`src/rtl/tlc_lamp_monitor.sv`:
```
// Lamp decoder and safety monitor for the 10-state intersection controller.
// Optional stuck-input watchdog (fault code 5) is built only when TLC_MON_WDOG_EN is defined.
module tlc_lamp_monitor #(
   parameter int MIN_YEL_CYC = 3,
   parameter int WDOG_CYC    = 15,
   parameter int FLASH_HALF  = 1
) (
   input  logic       clk,
   input  logic       rst,
   input  logic [1:0] light_M1,
   input  logic [1:0] light_M2,
   input  logic [1:0] light_M3,
   input  logic [1:0] light_M4,
   input  logic [1:0] light_R,
   input  logic [1:0] light_S,
   input  logic       fault_clr,
   output logic [2:0] lamp_M1,
   output logic [2:0] lamp_M2,
   output logic [2:0] lamp_M3,
   output logic [2:0] lamp_M4,
   output logic [2:0] lamp_R,
   output logic [2:0] lamp_S,
   output logic       fault,
   output logic [2:0] fault_code,
   output logic       flash
);

   if (MIN_YEL_CYC < 1 || MIN_YEL_CYC > 15) begin : g_bad_min_yel
      $error("tlc_lamp_monitor: MIN_YEL_CYC must be 1..15");
   end
   if (WDOG_CYC < 2 || WDOG_CYC > 255) begin : g_bad_wdog
      $error("tlc_lamp_monitor: WDOG_CYC must be 2..255");
   end
   if (FLASH_HALF < 1 || FLASH_HALF > 15) begin : g_bad_flash
      $error("tlc_lamp_monitor: FLASH_HALF must be 1..15");
   end

   localparam int YW = $clog2(MIN_YEL_CYC + 1);
   localparam int FW = $clog2(FLASH_HALF + 1);
   localparam logic [YW-1:0] YEL_MAX   = YW'(MIN_YEL_CYC);
   localparam logic [FW-1:0] FLASH_MAX = FW'(FLASH_HALF);

   localparam logic [1:0] C_RED = 2'b00;
   localparam logic [1:0] C_YEL = 2'b01;
   localparam logic [1:0] C_GRN = 2'b10;
   localparam logic [1:0] C_BAD = 2'b11;

   localparam logic [2:0] LAMP_RED = 3'b100;
   localparam logic [2:0] LAMP_YEL = 3'b010;
   localparam logic [2:0] LAMP_GRN = 3'b001;

   // Bit order of approach masks: 0=M1, 1=M2, 2=M3, 3=M4, 4=R, 5=S.
   localparam logic [5:0] GRP_M1M2 = 6'b000011;
   localparam logic [5:0] GRP_M1M3 = 6'b000101;
   localparam logic [5:0] GRP_M2M4 = 6'b001010;
   localparam logic [5:0] GRP_R    = 6'b010000;
   localparam logic [5:0] GRP_S    = 6'b100000;

   typedef enum logic {
      MODE_NORMAL = 1'b0,
      MODE_FAULT  = 1'b1
   } mode_e;

   logic [5:0][1:0]    light_in;
   mode_e              mode_q, mode_d;
   logic [2:0]         code_q, code_d;
   logic               flash_q, flash_d;
   logic [FW-1:0]      div_q, div_d;
   logic [5:0][1:0]    prev_q, prev_d;
   logic [5:0][2:0]    lamp_q, lamp_d;
   logic [5:0][YW-1:0] yel_q, yel_d;

   logic [5:0] active, bad_code, bad_seq, short_yel;
   logic       mask_ok;
   logic       stuck;
   logic [2:0] viol_code;

   assign light_in = {light_S, light_R, light_M4, light_M3, light_M2, light_M1};

   always_comb begin
      active    = '0;
      bad_code  = '0;
      bad_seq   = '0;
      short_yel = '0;
      for (int i = 0; i < 6; i++) begin
         active[i]    = (light_in[i] == C_GRN) || (light_in[i] == C_YEL);
         bad_code[i]  = (light_in[i] == C_BAD);
         bad_seq[i]   = !((light_in[i] == prev_q[i]) ||
                          (prev_q[i] == C_RED && light_in[i] == C_GRN) ||
                          (prev_q[i] == C_GRN && light_in[i] == C_YEL) ||
                          (prev_q[i] == C_YEL && light_in[i] == C_RED));
         short_yel[i] = (prev_q[i] == C_YEL) && (light_in[i] == C_RED) &&
                        (yel_q[i] < YEL_MAX);
      end
      mask_ok = ((active & ~GRP_M1M2) == 6'b0) || ((active & ~GRP_M1M3) == 6'b0) ||
                ((active & ~GRP_M2M4) == 6'b0) || ((active & ~GRP_R) == 6'b0) ||
                ((active & ~GRP_S) == 6'b0);
   end

`ifdef TLC_MON_WDOG_EN
   localparam int WW = $clog2(WDOG_CYC + 1);
   localparam logic [WW-1:0] WDOG_MAX = WW'(WDOG_CYC);

   logic [WW-1:0] wdog_q, wdog_d;
   logic          same_in;

   // The sample that would bring the unchanged-run count up to WDOG_CYC is the stuck one.
   assign same_in = (light_in == prev_q);
   assign stuck   = same_in && (wdog_q >= WDOG_MAX - WW'(1));

   always_comb begin
      wdog_d = '0;
      if (mode_q == MODE_NORMAL && viol_code == 3'd0 && same_in)
         wdog_d = (wdog_q == WDOG_MAX) ? wdog_q : wdog_q + 1'b1;
   end

   always_ff @(posedge clk or posedge rst) begin
      if (rst) wdog_q <= '0;
      else     wdog_q <= wdog_d;
   end
`else
   assign stuck = 1'b0;
`endif

   // Lowest code wins when several violations coincide.
   always_comb begin
      viol_code = 3'd0;
      if (|bad_code)       viol_code = 3'd1;
      else if (!mask_ok)   viol_code = 3'd2;
      else if (|bad_seq)   viol_code = 3'd3;
      else if (|short_yel) viol_code = 3'd4;
      else if (stuck)      viol_code = 3'd5;
   end

   always_comb begin
      mode_d  = mode_q;
      code_d  = code_q;
      flash_d = flash_q;
      div_d   = div_q;
      prev_d  = light_in;
      lamp_d  = lamp_q;
      yel_d   = '0;
      if (mode_q == MODE_FAULT) begin
         if (fault_clr && light_in == '0) begin
            mode_d  = MODE_NORMAL;
            code_d  = 3'd0;
            flash_d = 1'b0;
            div_d   = '0;
            lamp_d  = {6{LAMP_RED}};
         end else begin
            if (div_q == FLASH_MAX - FW'(1)) begin
               div_d   = '0;
               flash_d = !flash_q;
            end else begin
               div_d = div_q + 1'b1;
            end
            lamp_d = {6{flash_d, 2'b00}};
         end
      end else if (viol_code != 3'd0) begin
         mode_d  = MODE_FAULT;
         code_d  = viol_code;
         flash_d = 1'b1;
         div_d   = '0;
         lamp_d  = {6{LAMP_RED}};
      end else begin
         for (int i = 0; i < 6; i++) begin
            case (light_in[i])
               C_GRN:   lamp_d[i] = LAMP_GRN;
               C_YEL:   lamp_d[i] = LAMP_YEL;
               default: lamp_d[i] = LAMP_RED;
            endcase
            if (light_in[i] == C_YEL)
               yel_d[i] = (yel_q[i] == YEL_MAX) ? yel_q[i] : yel_q[i] + 1'b1;
         end
      end
   end

   always_ff @(posedge clk or posedge rst) begin
      if (rst) begin
         mode_q  <= MODE_NORMAL;
         code_q  <= 3'd0;
         flash_q <= 1'b0;
         div_q   <= '0;
         prev_q  <= '0;
         lamp_q  <= {6{LAMP_RED}};
         yel_q   <= '0;
      end else begin
         mode_q  <= mode_d;
         code_q  <= code_d;
         flash_q <= flash_d;
         div_q   <= div_d;
         prev_q  <= prev_d;
         lamp_q  <= lamp_d;
         yel_q   <= yel_d;
      end
   end

   assign lamp_M1    = lamp_q[0];
   assign lamp_M2    = lamp_q[1];
   assign lamp_M3    = lamp_q[2];
   assign lamp_M4    = lamp_q[3];
   assign lamp_R     = lamp_q[4];
   assign lamp_S     = lamp_q[5];
   assign fault      = (mode_q == MODE_FAULT);
   assign fault_code = code_q;
   assign flash      = flash_q;

endmodule

```
`config.mk`:
```
export PLATFORM = ihp-sg13g2
export DESIGN_NAME = tlc_lamp_monitor
export DESIGN_NICKNAME = d
export VERILOG_FILES = /design/src/rtl/tlc_lamp_monitor.sv
export SDC_FILE = /design/constraint.sdc
export NUM_CORES = 1
export LEC_CHECK = 0
export ABC_AREA = 1
export BUFFER_PORTS_ARGS = -buffer_cell sg13g2_buf_1
export CELL_PAD_IN_SITES_DETAIL_PLACEMENT = 0
export CELL_PAD_IN_SITES_GLOBAL_PLACEMENT = 1
export CORE_AREA = 18 18 124 127
export CTS_CLUSTER_SIZE = 6
export DETAILED_ROUTE_END_ITERATION = 7
export DIE_AREA = 0 0 142 145
export PLACE_DENSITY = 0.88
export SETUP_SLACK_MARGIN = 0.2
export SLEW_MARGIN = 5
export SYNTH_ARGS = -nofsm -noshare
export SYNTH_HDL_FRONTEND = slang
export SYNTH_SLANG_ARGS = --single-unit
```
`constraint.sdc`:
```
create_clock -name clk -period 1.1 [get_ports clk]
set_input_delay 0.055 -clock clk [delete_from_list [all_inputs] [get_ports clk]]
set_output_delay 0.055 -clock clk [all_outputs]
set_load 0.02 [all_outputs]
```
# --- Word-level counts from Yosys, hierarchy flattened ---
# Index checks and enable logic that the tools add are counted.
# W data, S select, Z words.
word_totals:
  input_bits: 15
  elab_cells: 209
  reg_bits: 48
  output_inout_bits: 23
classes:
  mux: 41
  n_addsub: 7
  magnitude_cmp: 6
  n_reduce_logical: 84
  eq_ne: 49
ops:
  columns: ["cell", "n"]
  rows:
  - ["$mux W18", 3]
  - ["$eq A2 B2 Y1 const B", 24]
  - ["$pmux W3 S2", 6]
  - ["$logic_not A6 Y1", 5]
  - ["$logic_or A1 B1 Y1", 28]
  - ["$logic_and A1 B1 Y1", 25]
  - ["$eq A2 B1 Y1 const B", 12]
  - ["$logic_not A2 Y1", 12]
  - ["$mux W12", 2]
  - ["$mux W2", 12]
  - ["$ne A4 B4 Y1 const B", 6]
  - ["$mux W3", 7]
  - ["$reduce_or A6 Y1", 3]
  - ["$add A2 B1 Y2 const B", 6]
  - ["$eq A2 B2 Y1", 6]
  - ["$logic_not A12 Y1", 1]
  - ["$lt A2 B2 Y1 const B", 6]
  - ["$mux W1", 11]
  - ["$logic_not A1 Y1", 7]
  - ["$reduce_bool A3 Y1", 1]
  - ["$ne A2 B1 Y1 const B", 1]
  - ["$reduce_and A2 Y1", 1]
  - ["$reduce_bool A2 Y1", 1]
  - ["$add A1 B1 Y1 const B", 1]

# --- Logic depth before layout (Yosys ltp) ---
# Gate-level depths: netlist (run 1).
depth:
  ltp_word: 13
  mapped_depth: 14
  depth_no_buf: 12

# --- Worst setup path before layout (run 1) ---
# No wires, ideal clock.
synth_timing:
  path_kind: "reg2reg"
  start: "reg mode_q (netlist: fault)"
  end: "reg lamp_q (netlist bit lamp_M1[2])"
  slack_ns: -0.010
  t_required_ns: 0.966
  arrival_ns: 0.976
  stages_incl_launch_ff: 8
  setup_ns: 0.134
  path_buffers: 2
  period_less_slack_ns: 1.110
  cell_sequence: "dfrbpq_1 -> inv_1 -> nand3b_1 -> nor3_1 -> nand3_1 -> buf_4 -> buf_8 -> a22oi_1"
synth_between:
  elab_chain_cells: 1
synth_lines:
  columns: ["element", "line_no", "source"]
  rows:
  - ["start, declared", "65", "mode_e mode_q, mode_d;"]
  - ["start signal, assigned", "188", "mode_q <= mode_d;"]
  - ["$mux W18", "143", "if (mode_q == MODE_FAULT) begin"]
  - ["end signal, assigned", "185", "lamp_q <= {6{LAMP_RED}};"]
  - ["end signal, assigned", "193", "lamp_q <= lamp_d;"]
  - ["end, declared", "70", "logic [5:0][2:0] lamp_q, lamp_d;"]
# No other way between the ends.
# A chain may end at the register's enable or synchronous reset.

# --- Worst setup path after layout (run 1) ---
layout_timing:
  start: "reg prev_q[10] in the netlist's numbering"
  end: "reg lamp_q (netlist bit lamp_M2[2])"
layout_between:
  elab_chain_cells: 13
  elab_cells_between_ends: 21
  cone_classes: "eq/ne (3); mux (6); reduce/logical (12)"
layout_lines:
  columns: ["element", "line_no", "source"]
  rows:
  - ["start, declared", "69", "logic [5:0][1:0] prev_q, prev_d;"]
  - ["start signal, assigned", "192", "prev_q <= prev_d;"]
  - ["$logic_not A2 Y1", "89", "(prev_q[i] == C_RED && light_in[i] == C_GRN) ||"]
  - ["$logic_and A1 B1 Y1", "89", null]
  - ["$logic_or A1 B1 Y1", "88", "bad_seq[i] = !((light_in[i] == prev_q[i]) ||"]
  - ["$logic_or A1 B1 Y1", "89", null]
  - ["$logic_or A1 B1 Y1", "90", "(prev_q[i] == C_GRN && light_in[i] == C_YEL) ||"]
  - ["$logic_not A1 Y1", "88", null]
  - ["$reduce_or A6 Y1", "130", "else if (|bad_seq) viol_code = 3'd3;"]
  - ["$mux W3 *", "130", null]
  - ["$mux W3 *", "129", "else if (!mask_ok) viol_code = 3'd2;"]
  - ["$mux W3 *", "128", "if (|bad_code) viol_code = 3'd1;"]
  - ["$reduce_bool A3 Y1 *", "159", "end else if (viol_code != 3'd0) begin"]
  - ["$mux W18 *", "159", null]
  - ["$mux W18 *", "143", null]
# Mark *: on every way between the ends. The rest lies on a longest branch, timed or not.

==> impl_summary.txt, run 1 <==
----------------------------------------------------
[Global routing]
  GR Util Metal2 ... around 16%
  Number of antenna violations at the first check in global routing ... 0
  Global-route wire length before repair ... 13400 µm
  Pin count of the biggest net entering global routing ... 9
  Number of global-route vias before repair ... 2191
  Leftover overflow at the end of global routing ... 0
  Most crowded layer after global routing ... Metal2
  Metal4 track utilization from global routing ... 0.154%
  Aggregate global-route resource usage ... 5.77%
  GR Util Metal3 ... 8.05%

[Final layout]
  Post-route core utilization ... 51.7%
  Count of filler cells inserted in the layout ... around 660
  Fraction of final layout cells sized beyond drive strength 1 ... 23.9%
  Layout-stage area growth over the synthesis result ... 31.6%
  Final antenna diode count ... 0
  Final net count ... approximately 430

[Setup path]
  Largest driver fanout on the critical path ... 8
  Critical Path, Cell by Cell ... nand2_2 > nand2_2 > inv_2 > nand2_2 > nand2_2 > nand3_1 > nor2_2 > nand3_1 > buf_4 > buf_16 > buf_8 > a22oi_1
  Worst Path Class, Setup ... reg2reg
  Required time of the worst setup path ... 1.20 ns
  Crit path arrival time ... ~1.3 ns
  Cell seen most often among critical-path stages ... sg13g2_nand2_2
  Crit. End Element ... flop
  Crit path capture ... lamp_M2[2]
  End of the worst register-to-register path ... lamp_M2[2]
  Slack of the worst reg-to-reg path ... -0.1 ns
  Origin of the worst setup path ... prev_q[10]
  Launching element type of the critical path ... flop
  Worst R2R Path Depth ... 12
  Cell with the biggest individual delay on the critical path ... sg13g2_dfrbpq_2
  Crit-path max cell delay ... between 0.2 and 0.25 ns
  Worst r2r src ... prev_q[10]

[Detailed routing]
  Post-route Metal2 wirelength ... 4680 µm
  Metal4 wire length ... 254 µm
  Routed Wire Length ... 8130 µm
  DRT antenna net count ... 0
  Number of DRC markers after the initial detailed-route iteration ... 118
  Detail-routed via count per cell ... 5.04
  Routed wirelength normalized by instance count ... 19.6 µm
  Router iterations before antenna repair ... 4
  DR DRC count ... 0
  Metal3 wirelength from detailed routing ... 3200 µm
  Total vias in the final route ... approximately 2100

[STA]
  Number of max-fanout violations in the final report ... 0
  Worst-case setup margin in the final layout ... -0.0990 ns
  Worst slew margin ... 91.0%
  Pin slew with the least headroom to its limit ... 0.225 ns
  Share of the clock period used by the worst path ... 109%
  Total count of hold-check failures in the final report ... 0
  Unrepaired setup endpoints after global routing ... true
  Final-report max-slew violation count ... 0
  TNS Setup ... -2.58 ns
  Worst clock skew on the final layout ... 0.00583 ns
  Max frequency ... 834 MHz
  Final min period ... ~1.2 ns
  Worst Hold Slack ... 0.0329 ns
  Number of endpoints failing setup at the final stage ... 35

[Die]
  Well-Tap Cells ... 0
  Count of standard-cell rows ... 28
  Chip Width ... 142 µm
  Core footprint ... 11200 µm²
  IO Pins ... 38
  Die height ... between 100 and 150 µm
  Total Die Area ... 20600 µm²
  Initial cell density of the core ... roughly two fifths

[Synthesis]
  Portion of synthesized cell area occupied by the leading cell type ... between 50% and 60%
  Synth cell types ... 24
  Nets in the synthesized netlist ... 299
  Mean Syn Cell Area ... 15.5 µm²
  Cell types with the highest counts after synthesis ... 87 x sg13g2_nand2_1, 47 x sg13g2_dfrbpq_1, 37 x sg13g2_inv_1
  Sequential share of the synthesized area ... 52.4%
  Dominant cell by count in the synthesized netlist ... sg13g2_nand2_1
  Number of warnings printed during yosys synthesis ... 1
  Mapped cell area ... approximately 4400 µm²
  Largest area contributor in the synthesized netlist ... sg13g2_dfrbpq_1
  Cells after synthesis ... about 280
  Top FF cell, synth ... sg13g2_dfrbpq_1
  Ranking of synthesized cells by area ... sg13g2_dfrbpq_1 52%, sg13g2_nand2_1 14%, sg13g2_nor3_2 6.7%
  Number of flip-flops and latches in the synthesized netlist ... between 40 and 50

[CTS]
  Clock Sinks ... 47
  Root Buffer ... sg13g2_buf_4
  Worst-case clock buffer depth ... 2
  Inserted Clock Buffers ... 9
  CTS clk-pin slew, worst paths ... 0.05 ns
  CTS tree ... built
  CTS HTree Levels ... 3
  Worst skew pair latency ... 0.23 ns

[Run]
  Max-capacitance violation count ... 0

[Hold path]
  Hold crit path type ... in2reg

[Run status]
  Result of the run ... finished with violations
  Violated checks ... negative setup slack

[Pwr]
  Reported leakage power ... around 370 nW
  PwrDens ... 582 nW/µm²
  Worst supply voltage drop on vdd ... 12.7 mV
  Total Power ... 3.36 mW

[Placed design]
  Placer Congestion ... 0.470
  Total of buffers placed on input and output ports ... 37
  DP HPWL ... 6130 µm

----------------------------------------------------
where the power goes:
group	switching [mW]	total, mW	internal (mW)
Clock	0.381	0.746	0.365
Combinational	0.172	0.291	0.120
Sequential	0.0130	2.33	2.31
cell type report:
cell class	count	area [µm²]	share of cell area [%]
clock inverter	1	5.44	0.0942
timing repair buffer	122	1170	20.3
inverter	38	240	4.15
clock buffer	15	174	3.02
sequential	47	2320	40.1
multi-input combinational	192	1870	32.4
layout by cell type, fill, tap and decap left out, drive strengths merged:
| master | n |
|---|---|
| xnor2 | 6 |
| and3 | 1 |
| nand4 | 2 |
| a22oi | 6 |
| xor2 | 2 |
| buf | 131 |
| nor3 | 21 |
| nand2b | 2 |
| o21ai | 2 |
| nand3 | 9 |
| nor2 | 31 |
| inv | 39 |
| dlygate4sd3 | 6 |
| nor2b | 8 |
| nand3b | 1 |
| nor4 | 2 |
| a21oi | 9 |
| dfrbpq | 47 |
| nand2 | 88 |
| and2 | 2 |
cell families (layout without fill, tap and decap cells):
group                     Yosys count  after routing  synth area share, %
AOI/OAI and AO/OA                  17             17                 3.76
xor gates and xnor gates            8              8                 2.64
buffers and inverters              45            176                 8.10
DFF                                47             47                 52.4
and+or+nand+nor                   167            167                 33.1
routing by layer:
metal	part of all wire, %	up-vias
Metal1	-	1181
Metal2	58	876
Metal3	39	33
Metal4	3.1	0
Metal5	0	-
what timing repair did:
action / 4_1_cts / 5_1_grt
pin swaps: 4 / 4
gates resized for setup: 21 / 30
hold endpoints to repair: 5 / 1
hold buffers: 5 / 1
endpoints found under the setup margin: 35 / 35
setup buffers: 3 / 2
sequential cells by signal, indices dropped and copies added (netlist names), 3 cells and up:
register / cells
lamp_M4: 3
lamp_R: 3
yel_q: 12
lamp_M3: 3
fault_code: 3
lamp_S: 3
lamp_M2: 3
prev_q: 12
lamp_M1: 3
worst max-delay path: cells and delay by family, from the launching register on:
family	cells	cell delay (ns)
AND/OR/NAND/NOR	7	0.49
buffers and inverters	4	0.31
flip-flops	1	0.21
AO/OA/AOI/OAI	1	0.07
stage by stage:
stage          instances  setup WS [ns]  area, µm²
6_report             415        -0.0990       5780
5_1_grt              415         -0.176       5780
4_1_cts              412        -0.0554       5570
3_5_place_dp         388         -0.159       5190
3_3_place_gp         388         -0.122       5190
2_1_floorplan        284          0.101       4460
how the worst min path moves through the flow:
| stage | from | endpoint | slack (ns) | cells after the start |
|---|---|---|---|---|
| after detailed placement | light_M4[1] | prev_q[7] | 0.20 | 1 |
| after global placement | light_M4[1] | prev_q[7] | 0.20 | 1 |
| after global routing | light_R[0] | prev_q[8] | 0.03 | 2 |
| after floorplan | light_M3[0] | prev_q[4] | 0.09 | 0 |
| after CTS | light_M3[1] | prev_q[5] | 0.002 | 1 |
| final | light_R[0] | prev_q[8] | 0.03 | 2 |
(Power assumes the default switching activity.)
==> inputs of run 2 (changes only) <==
CAP_MARGIN = 0   (was unset)
CORE_AREA = 25 25 131 134   (was 18 18 124 127)
DIE_AREA = 0 0 156 159   (was 0 0 142 145)
==> run 2 against run 1 <==
Effect of this change:
- the run still ends with negative setup slack unresolved
- combinational power about the same
- via count rose by 1.6%
- sequential share of layout area grew 1.4 points
- worst setup slack lost 0.015 ns
- cell count decreased by 0.96%
- design area is 3.4% lower
- first-iteration DRC count shrank 12%
==> impl_summary.txt, run 2 (same netlist as run 1, synthesis figures left out) <==
----------------------------------------------------
[Die]
  Chip Width ... 156 µm (+9.9%)
  Core footprint ... 11100 µm² (-0.45%)
  Total Die Area ... 24800 µm² (+20%)
  Initial cell density of the core ... 39.5% (+0.18 points)
  Count of standard-cell rows ... 28 (unchanged)
  Well-Tap Cells ... 0 (unchanged)
  IO Pins ... 38 (unchanged)
  Die height ... 159 µm (+9.7%)

[Global routing]
  Global-route wire length before repair ... 13400 µm (+0.22%)
  Leftover overflow at the end of global routing ... 0 (unchanged)
  Pin count of the biggest net entering global routing ... 9 (unchanged)
  Aggregate global-route resource usage ... 4.84% (-0.92 points)
  Number of antenna violations at the first check in global routing ... 0 (unchanged)
  Number of global-route vias before repair ... 2170 (-0.96%)

[Setup path]
  Slack of the worst reg-to-reg path ... -0.11 ns (about the same)
  Crit-path max cell delay ... 0.21 ns (about the same)
  Cell with the biggest individual delay on the critical path ... sg13g2_dfrbpq_2
  Family of cells with the greatest summed delay on the critical path ... simple AND/OR/NAND/NOR gates
  Crit. End Element ... flop
  Worst r2r src ... prev_q[8]
  Origin of the worst setup path ... prev_q[8]
  Worst Path Class, Setup ... reg2reg
  Required time of the worst setup path ... 1.19 ns (about the same)
  Launching element type of the critical path ... flop
  Crit path arrival time ... 1.30 ns (about the same)
  Worst R2R Path Depth ... 9 (-3)
  Critical Path, Cell by Cell ... a21oi_1 > nand2_2 > nand2_2 > nand3_1 > nor2_2 > nand3_1 > buf_4 > buf_8 > a22oi_1
  Crit path buf inv count ... 2 (-2)
  Largest driver fanout on the critical path ... 6 (-2)
  End of the worst register-to-register path ... lamp_M4[2]

[STA]
  Max frequency ... 824 MHz (-1.2%)
  Final min period ... 1.21 ns (+0.0147 ns)
  Worst clock skew on the final layout ... 0.00815 ns (+0.00233 ns)
  Unrepaired setup endpoints after global routing ... true
  Number of endpoints failing setup at the final stage ... 35 (unchanged)
  TNS Setup ... -2.97 ns (-0.388 ns)
  Pin slew with the least headroom to its limit ... 0.240 ns (+0.0151 ns)
  Worst slew margin ... 90.4% (-0.60 points)
  Total count of hold-check failures in the final report ... 0 (unchanged)
  Number of max-fanout violations in the final report ... 0 (unchanged)
  Final-report max-slew violation count ... 0 (unchanged)
  Share of the clock period used by the worst path ... 110% (+1.3 points)
  Worst-case setup margin in the final layout ... -0.114 ns (-0.0147 ns)

[Placed design]
  Post-Place Cell Area ... 5160 µm² (-0.52%)
  Worst setup timing slack at the placement stage ... -0.177 ns (-0.0185 ns)
  DP HPWL ... 6660 µm (+8.5%)
  Placer Congestion ... 0.483 (+2.8%)
  Total of buffers placed on input and output ports ... 37 (unchanged)

[Pwr]
  Total Power ... 3.34 mW (-0.83%)
  PwrDens ... 598 nW/µm² (+2.6%)
  Worst supply voltage drop on vdd ... 6.24 mV (-51%)
  Reported leakage power ... 370 nW (+1.0%)

[Final layout]
  Final antenna diode count ... 0 (unchanged)
  Total area of multi-input combinational cells ... 1870 µm² (-0.29%)
  Final net count ... 423 (-0.47%)
  Commonest non-fill, non-tap cell in the layout ... sg13g2_buf_1
  Regs by FF count ... prev_q: 12 flops, yel_q: 12 flops
  Layout-stage area growth over the synthesis result ... 27.1%
  Fraction of final layout cells sized beyond drive strength 1 ... 22.9% (-0.98 points)
  Finished Cell Area ... 5580 µm² (-3.4%)
  Commonest cells after routing, fill and taps aside ... 108 x sg13g2_buf_1, 65 x sg13g2_nand2_1, 39 x sg13g2_dfrbpq_1, 27 x sg13g2_inv_1, 24 x sg13g2_nor2_1
  Count of filler cells inserted in the layout ... 673 (+2.6%)
  Sequential cell area ... 2320 µm² (about the same)

[CTS]
  CTS HTree Levels ... 3 (unchanged)
  Inserted Clock Buffers ... 9 (unchanged)
  Worst skew pair latency ... 0.24 ns (about the same)
  Root Buffer ... sg13g2_buf_4
  Worst-case clock buffer depth ... 2 (unchanged)
  CTS clk-pin slew, worst paths ... 0.05 ns (about the same)
  Clock Sinks ... 47 (unchanged)
  CTS tree ... built

[Hold path]
  Number of stages on the worst hold path ... 2 (unchanged)
  Min-Delay Startpoint ... light_R[1]
  Hold Path End ... prev_q[9]
  Hold crit path type ... in2reg

[Run status]
  Result of the run ... finished with violations
  Violated checks ... negative setup slack

[Detailed routing]
  Detail-routed via count per cell ... 5.17 (+2.6%)
  Routed wirelength normalized by instance count ... 20.3 µm (+3.9%)
  Routed Wire Length ... 8360 µm (+2.9%)
  DRT antenna net count ... 0 (unchanged)
  DR DRC count ... 0 (unchanged)
  Router iterations before antenna repair ... 4 (unchanged)
  Number of DRC markers after the initial detailed-route iteration ... 104 (-12%)
  Total vias in the final route ... 2124 (+1.6%)

[Run]
  Max-capacitance violation count ... 0 (unchanged)

----------------------------------------------------
-- run 2: area by class of cell --
type / instances / share of cell area, %
Inverter: 38 / 4.23
Timing Repair Buffer: 120 / 17.8
Sequential cell: 47 / 41.5
Clock inverter: 1 / 0.0975
Multi-Input combinational cell: 192 / 33.5
Clock buffer: 13 / 2.86
-- run 2: repair_timing --
item	4_1_cts	5_1_grt
hold buffers	3	2
setup buffers	3	1
hold endpoints to repair	3	2
endpoints found under the setup margin	35	35
resized for setup	20	21
pin swaps	4	6
-- run 2: per-layer routing --
layer	routed length (µm)	up-vias	global-route usage, %	share of wire (%)
Metal1	-	1178	-	-
Metal2	4810	895	12.9	58
Metal3	3260	51	7.11	39
Metal4	296	0	0	3.5
Metal5	0	-	0	0
-- run 2: how the worst max path moves through the flow --
| stage | depth (start not counted) | to | slack (ns) |
|---|---|---|---|
| 6_report | 9 | lamp_M4[2] | -0.11 |
| 5_1_grt | 11 | lamp_R[2] | -0.23 |
| 4_1_cts | 11 | lamp_M4[2] | -0.07 |
| 3_5_place_dp | 12 | lamp_M3[2] | -0.18 |
| 3_3_place_gp | 12 | lamp_M3[2] | -0.14 |
| 2_1_floorplan | 12 | lamp_M1[2] | 0.10 |
-- run 2: worst reg2reg max path: stages, from the launching register on --
cell and delay [ns]:
sg13g2_dfrbpq_2 0.21, sg13g2_a21oi_1 0.11, sg13g2_nand2_2 0.07, sg13g2_nand2_2 0.04
sg13g2_nand3_1 0.12, sg13g2_nor2_2 0.10, sg13g2_nand3_1 0.13, sg13g2_buf_4 0.14
sg13g2_buf_8 0.09, sg13g2_a22oi_1 0.08
-- run 2: through the flow --
step	utilization, %	std cells	hold WS, ns
4_1_cts	49.2	408	0.00707
3_5_place_dp	46.4	388	0.227
2_1_floorplan	-	284	0.0871
3_3_place_gp	46.4	388	0.218
5_1_grt	50.2	411	0.0227
6_report	50.2	411	0.0244
-- run 2: power by group --
part,switching (mW),internal (mW),total (mW)
sequential,0.0123,2.31,2.33
clock,0.371,0.344,0.715
combinational,0.175,0.119,0.294
